==> config.mk <==
export PLATFORM = ihp-sg13g2
export DESIGN_NAME = arbiter_puf_engine
export DESIGN_NICKNAME = d
export VERILOG_FILES = /design/src/rtl/arbiter_puf_engine.sv
export SDC_FILE = /design/constraint.sdc
export NUM_CORES = 1
export LEC_CHECK = 0
export BUFFER_PORTS_ARGS = -buffer_cell sg13g2_buf_2
export CAP_MARGIN = 5
export CORE_AREA = 20 20 83 86
export DETAILED_ROUTE_END_ITERATION = 12
export DIE_AREA = 0 0 103 106
export GPL_TIMING_DRIVEN = 0
export PLACE_DENSITY = 0.67
export SLEW_MARGIN = 20
export SYNTH_ARGS = -nofsm -noshare
export SYNTH_HDL_FRONTEND = slang
export SYNTH_SLANG_ARGS = --single-unit
==> constraint.sdc <==
create_clock -name clk -period 0.9 [get_ports clk]
set_input_delay 0.135 -clock clk [delete_from_list [all_inputs] [get_ports clk]]
set_output_delay 0.135 -clock clk [all_outputs]
set_load 0.02 [all_outputs]
==> src/rtl/arbiter_puf_engine.sv <==
// Multi-chain XOR arbiter PUF with its own launch sequencer and majority voting.
// Optional feature macro: PUF_STABILITY_EN (enables the unstable-bit counter).

module puf_chain #(
    parameter int C_LENGTH = 16
) (
    input  logic                launch,
    input  logic [C_LENGTH-1:0] chal,
    output logic                q
);
    logic top_path;
    logic bot_path;

    // Crossed mux pair per stage: a set challenge bit swaps the two racing paths.
    always_comb begin
        top_path = launch;
        bot_path = launch;
        for (int i = 0; i < C_LENGTH; i++) begin
            if (chal[i]) {top_path, bot_path} = {bot_path, top_path};
        end
    end

    // Arbiter: records which edge won the race; deliberately unreset.
    always_ff @(posedge bot_path) q <= top_path;
endmodule

module arbiter_puf_engine #(
    parameter int C_LENGTH   = 16,
    parameter int N_CHAINS   = 2,
    parameter int N_EVAL     = 5,
    parameter int RESP_BITS  = 8,
    parameter int SETTLE_CYC = 4,
    localparam int UW        = $clog2(RESP_BITS + 1)
) (
    input  logic                 clk,
    input  logic                 rst_n,
    input  logic                 start,
    input  logic [C_LENGTH-1:0]  seed,
    output logic                 busy,
    output logic                 resp_valid,
    output logic [RESP_BITS-1:0] response,
    output logic [UW-1:0]        unstable_cnt
);
    localparam int CW = (SETTLE_CYC > 1) ? $clog2(SETTLE_CYC) : 1;
    localparam int EW = (N_EVAL > 1) ? $clog2(N_EVAL) : 1;
    localparam int OW = $clog2(N_EVAL + 1);
    localparam int BW = (RESP_BITS > 1) ? $clog2(RESP_BITS) : 1;
    localparam logic [CW-1:0] CNT_LAST = CW'(SETTLE_CYC - 1);
    localparam logic [EW-1:0] EV_LAST  = EW'(N_EVAL - 1);
    localparam logic [BW-1:0] BIT_LAST = BW'(RESP_BITS - 1);
    localparam logic [OW-1:0] HALF     = OW'(N_EVAL / 2);
    localparam logic [OW-1:0] ALL      = OW'(N_EVAL);

    typedef enum logic [1:0] {IDLE, ARM, FIRE, DECIDE} state_t;

    state_t                             state, nxt;
    logic                               launch;
    logic [C_LENGTH-1:0]                chal;
    logic [N_CHAINS-1:0][C_LENGTH-1:0]  chain_chal;
    logic [N_CHAINS-1:0]                arb_q;
    logic [N_CHAINS-1:0]                sync1, sync2;
    logic [CW-1:0]                      cnt;
    logic [EW-1:0]                      ev;
    logic [OW-1:0]                      ones;
    logic [BW-1:0]                      bit_idx;
    logic                               xbit;
    logic                               vote;
    logic [C_LENGTH-1:0]                chal_step;

    for (genvar j = 0; j < N_CHAINS; j++) begin : g_chain
        localparam int ROT = j % C_LENGTH;
        assign chain_chal[j] = (chal << ROT) | (chal >> ((C_LENGTH - ROT) % C_LENGTH));
        puf_chain #(.C_LENGTH(C_LENGTH)) u_chain (
            .launch (launch),
            .chal   (chain_chal[j]),
            .q      (arb_q[j])
        );
    end

    always_ff @(posedge clk or negedge rst_n) begin
        if (!rst_n) begin
            sync1 <= '0;
            sync2 <= '0;
        end else begin
            sync1 <= arb_q;
            sync2 <= sync1;
        end
    end

    assign xbit      = ^sync2;
    assign vote      = (ones > HALF);
    assign chal_step = {chal[C_LENGTH-2:0], chal[C_LENGTH-1] ^ chal[0]};

    always_comb begin
        nxt = state;
        case (state)
            IDLE:    if (start) nxt = ARM;
            ARM:     if (cnt == CNT_LAST) nxt = FIRE;
            FIRE:    if (cnt == CNT_LAST) nxt = (ev == EV_LAST) ? DECIDE : ARM;
            DECIDE:  nxt = (bit_idx == BIT_LAST) ? IDLE : ARM;
            default: nxt = IDLE;
        endcase
    end

    always_ff @(posedge clk or negedge rst_n) begin
        if (!rst_n) begin
            state      <= IDLE;
            launch     <= 1'b0;
            chal       <= '0;
            cnt        <= '0;
            ev         <= '0;
            ones       <= '0;
            bit_idx    <= '0;
            busy       <= 1'b0;
            resp_valid <= 1'b0;
            response   <= '0;
        end else begin
            state  <= nxt;
            // Launch is high for exactly the FIRE cycles.
            launch <= (nxt == FIRE);
            case (state)
                IDLE: if (start) begin
                    chal       <= seed;
                    cnt        <= '0;
                    ev         <= '0;
                    ones       <= '0;
                    bit_idx    <= '0;
                    response   <= '0;
                    busy       <= 1'b1;
                    resp_valid <= 1'b0;
                end
                ARM: cnt <= (cnt == CNT_LAST) ? '0 : cnt + 1'b1;
                FIRE: begin
                    if (cnt == CNT_LAST) begin
                        cnt  <= '0;
                        ones <= ones + OW'(xbit);
                        if (ev != EV_LAST) ev <= ev + 1'b1;
                    end else begin
                        cnt <= cnt + 1'b1;
                    end
                end
                DECIDE: begin
                    response[bit_idx] <= vote;
                    chal              <= chal_step;
                    ones              <= '0;
                    ev                <= '0;
                    if (bit_idx == BIT_LAST) begin
                        busy       <= 1'b0;
                        resp_valid <= 1'b1;
                    end else begin
                        bit_idx <= bit_idx + 1'b1;
                    end
                end
                default: ;
            endcase
        end
    end

`ifdef PUF_STABILITY_EN
    logic [UW-1:0] unst_q;
    always_ff @(posedge clk or negedge rst_n) begin
        if (!rst_n)
            unst_q <= '0;
        else if (state == IDLE && start)
            unst_q <= '0;
        else if (state == DECIDE && ones != '0 && ones != ALL)
            unst_q <= unst_q + 1'b1;
    end
    assign unstable_cnt = unst_q;
`else
    assign unstable_cnt = '0;
`endif
endmodule

==> results of run 1 <==
==> area by class of cell <==
class                      count  area share (%)
multi-input combinational     51           34.78
clock inverter                 1          0.3513
tie                           11           5.152
buffer                        13           8.197
sequential                    13           41.33
clock buffer                   3           1.756
timing repair buffer          11           6.323
inverter                       6           2.108
==> routing by layer <==
metal   GRT usage [%]  wire length, um  up-vias
Metal2          8.184             1057      272
Metal3          5.168             1054        6
Metal5              0                0        -
Metal1              -                -      325
Metal4              0               62        0
==> layout by cell type (no fill, tap or decap) <==
cell / Yosys / layout
a21o_1: 1 / 1
a21oi_1: 10 / 10
a221oi_1: 2 / 2
a22oi_1: 1 / 1
and2_1: 2 / 1
and2_2: 0 / 1
and4_1: 1 / 1
buf_1: 11 / 15
buf_2: 0 / 9
buf_4: 0 / 1
buf_8: 2 / 2
dfrbpq_1: 13 / 11
dfrbpq_2: 0 / 2
inv_1: 6 / 7
mux2_1: 2 / 2
nand2_1: 3 / 3
nand2_2: 1 / 1
nand2b_2: 2 / 3
nand3_1: 6 / 6
nand4_1: 1 / 1
nor2_1: 3 / 3
nor2_2: 2 / 2
nor2b_1: 2 / 2
nor3_1: 2 / 2
o21ai_1: 5 / 5
or4_1: 1 / 1
tielo: 1 / 11
xor2_1: 3 / 3
==> cells by family after synthesis <==
group                  count (synthesis)  share of synthesized area, %
other                                  1                        0.5435
multiplexers                           2                         2.717
AND/OR/NAND/NOR                       27                         19.70
AO/OA/AOI/OAI                         19                         14.13
flip-flops                            13                         47.69
XOR/XNOR                               3                         3.261
buffers and inverters                 19                         11.96
==> cells in the mapped netlist, drive strengths merged <==
library cell   n
dfrbpq        13
or4            1
nor2           5
o21ai          5
nand2b         3
nor3           2
xor2           3
and4           1
and2           2
a22oi          1
mux2           2
tielo          1
nand2          4
nor2b          2
a21o           1
buf           13
nand4          1
nand3          6
inv            6
a21oi         10
a221oi         2
==> timing repair <==
| item | in CTS | in global routing |
|---|---|---|
| setup buffers | 0 | 2 |
| gates resized for setup | 3 | 4 |
| setup endpoints to repair | 10 | 4 |
==> through the flow <==
step	worst slack [ns]	hold WS, ns	area [um^2]	total power, mW
2_1_floorplan	0.2170	0.2166	1408	0.7948
3_3_place_gp	0.1585	0.2664	1453	0.8080
3_5_place_dp	-0.05756	0.2829	1482	0.8112
4_1_cts	0.02525	0.1580	1520	0.9871
5_1_grt	-0.008305	0.1523	1550	1.018
6_report	0.05457	0.1672	1550	0.9870
==> power groups by stage <==
stage | clock network (mW) | registers, mW | logic [mW]
after detailed placement | 0 | 0.762 | 0.0490
after global placement | 0 | 0.762 | 0.0460
after global routing | 0.210 | 0.749 | 0.0585
after CTS | 0.189 | 0.749 | 0.0491
after floorplan | 0 | 0.764 | 0.0309
final | 0.185 | 0.751 | 0.0512
==> worst paths after layout <==
check | start | to | slack (ns) | cells after the start
setup / recovery | state[0] | bit_idx[1] | 0.05 | 5
setup reg to reg | state[0] | bit_idx[1] | 0.05 | 5
hold / removal | start | bit_idx[0] | 0.17 | 2
min in group asynchronous | rst_n | state[0] | 0.29 | 2
hold reg to reg | response[7] | response[7] | 0.30 | 2
max in group asynchronous | rst_n | bit_idx[1] | 0.49 | 2
==> sequential cells by signal, indices dropped and copies added (netlist names) <==
register	flops
bit_idx	3
busy	1
cnt	2
ev	3
resp_valid	1
response	1
state	2
==> worst register-to-register path, stage delays in order (launching register included) <==
cell	delay, ns
dfrbpq_2	0.22
buf_8	0.07
buf_2	0.11
and2_2	0.13
and4_1	0.16
nor3_1	0.03
==> results.cfg, run 1 <==
[clock_tree]
clk_latency_ns = 0.18
cts_tree = built
ctsRootBufferMaster = buf_2
h-tree-depth = 1
clockBufferDepth = 2
numCtsBuffers = 3
clk_pin_slew_ns = 0.08
hold_buffers = 0
cts.sinks = 13

[timing]
max_freq_mhz = 1183
hold_viol = 0
fin_setup_tns_ns = 0
period_share_pct = 93.94
setup_viol = 0
drv_fanout = 0
rsz0062_at_grt = true
slew_violations = 0
max_slew_margin_pct = 90.93
period_minus_slack_ns = 0.8454
finalClockSkew_ns = 0.01070
worst_pin_slew_ns = 0.2273

[drt]
drt_iter0_markers = 56
drc = 0
first_pass_iters = 2
ant_nets = 0
viasPerCell = 5.532
avgRoutedWirePerCell_um = 19.94
vias = 603
routed_wl_um = 2173

[global_route]
grt_antenna_before_repair = 0
grt_pass1_vias = 636
grt_overflow = 0
grt_pass1_wl_um = 3772
grt_max_degree = 9
grt_usage_pct = 3.227

[setup_path]
critPathCaptureType = register
critPathTopFamily = simple AND/OR/NAND/NOR gates
crit_slowest_cell = dfrbpq_2
crit_path_cell_trace = buf_8 -> buf_2 -> and2_2 -> and4_1 -> nor3_1
critPathArrivalTime_ns = 0.90
path_buf_inv = 2
max_stage_delay_ns = 0.22
path_max_fanout = 8
worstPathRequired_ns = 0.96
start_kind = register
critical_path_class = reg -> reg

[placed_design]
globalplace.congestion = 0.4927
dpl.hpwl_um = 1756
io_buffers = 5
dpl.cell_count = 103

[final_layout]
final_cell_count_no_fill = 109
fin_util_pct = 41.06
syn2layout_area_growth_pct = 16.03
multi_input_area_um2 = 538.9
regArea_um2 = 640.5
fin_nets = 129
antenna_cells = 0
n_fill_cell = 238
drive_gt1_share_pct = 19.27

[min_path]
worstHoldPathType = in -> reg

[floorplanning]
coreArea_um2 = 3774
start_util_pct = 35.38
die_h_um = 106
io_pins = 33
fp.dieW_um = 103
die_area_um2 = 10920
nWellTaps = 0
row_count = 16

[synth]
yosysWarnings = 1
yosysTopAreaCellShare_pct = 47.69
synthCells = 84
avgSynthCellArea_um2 = 15.90
syn-cell-area_um2 = 1335
ys_ff_latch = 13
synth.distinct_cells = 25
synth_area_leaders = dfrbpq_1, a21oi_1, buf_1
yosysTopAreaCell = dfrbpq_1
synth_sequential_area_ratio_pct = 47.69

[job]
max_cap_viol_count = 0

[power_and_ir_drop]
p_seq_share_pct = 76.1
power.density_nw_per_um2 = 637.0
p_comb_share_pct = 5.2
internal_power_mw = 0.8347
switchingPower_mw = 0.1522
ir_drop_mv = 3.130
power_leakage_nw = 146.7
p_clk_share_pct = 18.7
swShare_pct = 15.42

[status]
status = complete, no violations
Power figures use the tool's default switching activity.
==> run 2, diff against run 1 <==
--- a/config.mk
+++ b/config.mk
@@ -6,12 +6,12 @@
 export NUM_CORES = 1
 export LEC_CHECK = 0
 export BUFFER_PORTS_ARGS = -buffer_cell sg13g2_buf_2
-export CAP_MARGIN = 5
-export CORE_AREA = 20 20 83 86
+export CORE_AREA = 18 18 81 84
 export DETAILED_ROUTE_END_ITERATION = 12
-export DIE_AREA = 0 0 103 106
+export DIE_AREA = 0 0 99 102
 export GPL_TIMING_DRIVEN = 0
 export PLACE_DENSITY = 0.67
+export SETUP_SLACK_MARGIN = 0.05
 export SLEW_MARGIN = 20
 export SYNTH_ARGS = -nofsm -noshare
 export SYNTH_HDL_FRONTEND = slang
==> run 2 against run 1 <==
Fmax increased by 4.5%. Core utilization decreased by 1.9 points. Global-route usage about the same. Wire length increased by 2.5%. Clock power increased by 4%. Final cell count decreased by 0.92%. Non-clock buffer count decreased by 1. Sequential share of layout area decreased by 0.57 points. Critical path type unchanged. Critical endpoint unchanged. Largest cell class unchanged. Highest routed layer unchanged.
==> results.cfg, run 2 (synthesis gave the netlist of run 1 again) <==
[drt]
first_pass_iters = 4
drc = 0
drt_iter0_markers = 86
viasPerCell = 5.694
vias = 615
routed_wl_um = 2227
avgRoutedWirePerCell_um = 20.62
ant_nets = 0

[timing]
finalWorstSetupSlack_ns = 0.09098
setup_viol = 0
drv_fanout = 0
worst_pin_slew_ns = 0.2300
period_minus_slack_ns = 0.8090
finalClockSkew_ns = 0.0004104
max_freq_mhz = 1236
max_slew_margin_pct = 90.83
hold_viol = 0
period_share_pct = 89.89
holdWs_ns = 0.1727
rsz0062_at_grt = false
slew_violations = 0
fin_setup_tns_ns = 0

[power_and_ir_drop]
power.density_nw_per_um2 = 633.3
power_leakage_nw = 162.3
ir_drop_mv = 2.423

[clock_tree]
cts_tree = built
hold_buffers = 0
clk_pin_slew_ns = 0.08
clockBufferDepth = 2
ctsRootBufferMaster = buf_2
h-tree-depth = 1
cts.sinks = 13
clk_latency_ns = 0.17
numCtsBuffers = 3

[placed_design]
globalplace.congestion = 0.4866
io_buffers = 5
pre_cts_ws_ns = -0.03507
dpl.cell_count = 103
dpl.hpwl_um = 1715

[setup_path]
cp-endpoint = bit_idx[1]
crit_slowest_cell = dfrbpq_2
path_max_fanout = 8
critPathCaptureType = register
reg2reg_slack_ns = 0.09
critical_path_class = reg -> reg
critPathLaunch = state[1]
max_stage_delay_ns = 0.22
start_kind = register
worstPathRequired_ns = 0.95
reg2reg_from = state[1]
crit_path_cell_trace = buf_8 -> buf_4 -> nand2b_2 -> a21oi_1 -> nor3_1
critPathArrivalTime_ns = 0.86
reg2reg_depth = 5
r2r_end = bit_idx[1]

[floorplanning]
nWellTaps = 0
die_area_um2 = 10100
start_util_pct = 33.30
fp.dieW_um = 99
row_count = 17
coreArea_um2 = 4010
die_h_um = 102
io_pins = 33

[min_path]
hold_start = start
worstHoldPathType = in -> reg

[global_route]
grt_pass1_wl_um = 3600
grt_antenna_before_repair = 0
grt_usage_pct = 3.244
grt_pass1_vias = 623
grt_max_degree = 9
grt_overflow = 0

[final_layout]
final_cell_mix = buf_1, tielo, dfrbpq_1, a21oi_1, buf_2
final_cell_count_no_fill = 108
final_common_cell = buf_1
antenna_cells = 0
fin_util_pct = 39.19
drive_gt1_share_pct = 23.15
syn2layout_area_growth_pct = 17.66
largestRegisters = bit_idx: 3 flops, ev: 3 flops
fin_nets = 128

[job]
max_cap_viol_count = 0

[status]
status = complete, no violations
-- run 2: routing by layer --
layer | global-route usage [%] | vias to the layer above | wire length (um)
Metal1 | - | 323 | -
Metal2 | 8.322 | 272 | 1174
Metal3 | 4.905 | 20 | 967
Metal4 | 0.09403 | 0 | 86
Metal5 | 0 | - | 0
-- run 2: power by group --
part	switching, mW	internal, mW
logic	0.0379	0.0140
registers	0.000571	0.749
clock network	0.123	0.0706
-- run 2: area by class of cell --
| class | instances | area, um^2 |
|---|---|---|
| inverter | 6 | 34.47 |
| timing repair buffer | 10 | 105.2 |
| multi-input combinational | 51 | 551.6 |
| clock inverter | 1 | 5.443 |
| tie | 11 | 79.83 |
| sequential | 13 | 640.5 |
| clock buffer | 3 | 27.22 |
| fill | 244 | 2439 |
| buffer | 13 | 127.0 |
-- run 2: critical path: cells and delay by family (launching register included) --
family / cells / cell delay (ns)
buffers and inverters: 2 / 0.19
flip-flops: 1 / 0.22
AND/OR/NAND/NOR: 2 / 0.22
AO/OA/AOI/OAI: 1 / 0.07
-- run 2: repair_timing --
item                       in CTS  in global routing
resized for setup               8                  5
setup endpoints to repair      13                  9
pin swaps                       0                  3
cloned                          0                  0
setup buffers                   0                  1
-- run 2: how the worst min path moves through the flow --
stage / to / slack (ns) / depth (start not counted)
finish: bit_idx[0] / 0.17 / 2
global placement: response[7] / 0.27 / 2
global route: busy / 0.17 / 3
CTS: bit_idx[0] / 0.16 / 2
detailed placement: response[7] / 0.27 / 2
floorplan: bit_idx[0] / 0.22 / 1
-- run 2: metrics by stage --
step / instance area (um^2) / power (mW)
2_1_floorplan: 1408 / 0.7948
3_3_place_gp: 1453 / 0.8077
3_5_place_dp: 1482 / 0.8105
4_1_cts: 1535 / 1.000
5_1_grt: 1571 / 1.029
6_report: 1571 / 0.9950
==> run 3, diff against run 2 <==
--- a/config.mk
+++ b/config.mk
@@ -7,10 +7,11 @@
 export LEC_CHECK = 0
 export BUFFER_PORTS_ARGS = -buffer_cell sg13g2_buf_2
 export CORE_AREA = 18 18 81 84
+export CTS_CLUSTER_SIZE = 5
 export DETAILED_ROUTE_END_ITERATION = 12
 export DIE_AREA = 0 0 99 102
 export GPL_TIMING_DRIVEN = 0
-export PLACE_DENSITY = 0.67
+export PLACE_DENSITY = 0.6
 export SETUP_SLACK_MARGIN = 0.05
 export SLEW_MARGIN = 20
 export SYNTH_ARGS = -nofsm -noshare
==> run 3 against run 2 <==
Flip-flop and latch count did not move. Wire length increased by 0.94%. Global-route usage barely moved. Critical path depth did not move. Register-to-register slack about the same. Core utilization increased by 0.090 points. Combinational power is 0.8% lower. Final area is 0.23% higher. Critical path type unchanged.
==> results.cfg, run 3 (synthesis gave the netlist of run 1 again) <==
[clock_tree]
clk_pin_slew_ns = 0.08
numCtsBuffers = 3
hold_buffers = 0
clk_latency_ns = 0.17
clockBufferDepth = 2
cts_tree = built
h-tree-depth = 1
ctsRootBufferMaster = buf_2
cts.sinks = 13

[power_and_ir_drop]
ir_drop_mv = 3.131
swShare_pct = 15.46
switchingPower_mw = 0.1526
p_clk_share_pct = 18.7
power_leakage_nw = 161.4
internal_power_mw = 0.8344
power.density_nw_per_um2 = 626.8
p_comb_share_pct = 5.2
p_seq_share_pct = 76.0

[job]
max_cap_viol_count = 0

[timing]
max_freq_mhz = 1255
period_share_pct = 88.53
holdWs_ns = 0.1674
worst_pin_slew_ns = 0.2409
setup_viol = 0
period_minus_slack_ns = 0.7968
hold_viol = 0
finalClockSkew_ns = 0.005941
slew_violations = 0
rsz0062_at_grt = false
drv_fanout = 0
max_slew_margin_pct = 90.39
finalWorstSetupSlack_ns = 0.1032

[floorplanning]
coreArea_um2 = 4010
fp.dieW_um = 99
die_h_um = 102
io_pins = 33
start_util_pct = 33.30
die_area_um2 = 10100
nWellTaps = 0
row_count = 17

[setup_path]
critical_path_class = reg -> reg
crit_slowest_cell = dfrbpq_2
crit_top_cell = buf_8
critPathCaptureType = register
crit_path_cell_trace = buf_8 -> buf_8 -> nand2b_2 -> a22oi_1 -> o21ai_1
worstPathRequired_ns = 0.97
start_kind = register
critPathArrivalTime_ns = 0.86
max_stage_delay_ns = 0.21
path_max_fanout = 8

[placed_design]
io_buffers = 5
globalplace.congestion = 0.4890
dpl.hpwl_um = 1702
dpl.cell_count = 103
pre_cts_ws_ns = -0.03842
dpl_cell_area_um2 = 1482

[min_path]
worstHoldPathType = in -> reg

[final_layout]
antenna_cells = 0
fin_util_pct = 39.28
syn2layout_area_growth_pct = 17.93
final_common_cell = buf_1
n_fill_cell = 252
drive_gt1_share_pct = 21.30
largestRegisters = bit_idx: 3 flops, ev: 3 flops
final_cell_area_um2 = 1575
fin_nets = 128
final_cell_mix = buf_1, tielo, dfrbpq_1, a21oi_1, buf_2
final_cell_count_no_fill = 108

[global_route]
grt_overflow = 0
grt_pass1_vias = 602
grt_pass1_wl_um = 3578
grt_usage_pct = 3.202
grt_antenna_before_repair = 0
grt_max_degree = 9

[drt]
viasPerCell = 5.528
first_pass_iters = 4
drt_iter0_markers = 39
wl_metal2_um = 1214
vias = 597
routed_wl_um = 2248
avgRoutedWirePerCell_um = 20.81
wl_metal3_um = 1006
wl_metal4_um = 27
ant_nets = 0
drc = 0

[status]
status = complete, no violations
[run 3: worst paths after layout]
check / startpoint / end / slack, ns / depth (start not counted)
worst max register to register: state[0] / ev[0] / 0.10 / 5
worst max-delay path: state[0] / ev[0] / 0.10 / 5
worst min register to register: response[7] / response[7] / 0.30 / 2
min in group asynchronous: rst_n / state[0] / 0.30 / 2
max in group asynchronous: rst_n / bit_idx[0] / 0.47 / 2
worst min-delay path: start / bit_idx[0] / 0.17 / 2
[run 3: per-layer routing]
| layer | share of wire, % | global-route usage (%) | vias to the layer above |
|---|---|---|---|
| Metal2 | 54 | 7.945 | 269 |
| Metal5 | 0 | 0 | - |
| Metal4 | 1.2 | 0 | 0 |
| Metal1 | - | - | 322 |
| Metal3 | 45 | 5.128 | 6 |
[run 3: per-stage QoR]
| stage | power (mW) | setup TNS [ns] |
|---|---|---|
| after floorplan | 0.7948 | 0 |
| after global placement | 0.8083 | 0 |
| after detailed placement | 0.8110 | -0.1094 |
| after CTS | 0.9923 | 0 |
| after global routing | 1.025 | 0 |
| final | 0.9872 | 0 |
[run 3: layout make-up]
class                      instances  area (um^2)  share of cell area [%]
clock buffer                       3        27.22                   1.728
buffer                            13        127.0                   8.065
inverter                           6        34.47                   2.189
multi-input combinational         51        546.1                   34.68
timing repair buffer              10        114.3                   7.258
sequential                        13        640.5                   40.67
tie                               11        79.83                   5.069
clock inverter                     1        5.443                  0.3456
[run 3: worst max-delay path: cells and delay by family, from the launching register on]
kind                   cells  cell delay (ns)
AOI/OAI and AO/OA          2             0.19
buffers and inverters      2             0.16
and+or+nand+nor            1             0.13
DFF                        1             0.21
[run 3: power groups by stage]
| stage | clock network [mW] | registers (mW) | logic, mW |
|---|---|---|---|
| finish | 0.185 | 0.751 | 0.0515 |
| global route | 0.220 | 0.748 | 0.0577 |
| detailed placement | 0 | 0.762 | 0.0489 |
| CTS | 0.193 | 0.750 | 0.0490 |
| floorplan | 0 | 0.764 | 0.0309 |
| global placement | 0 | 0.762 | 0.0463 |
[run 3: repair_timing]
action	4_1_cts	5_1_grt
setup buffers	1	0
pin swaps	1	3
gates resized for setup	7	5
endpoints found under the setup margin	13	5
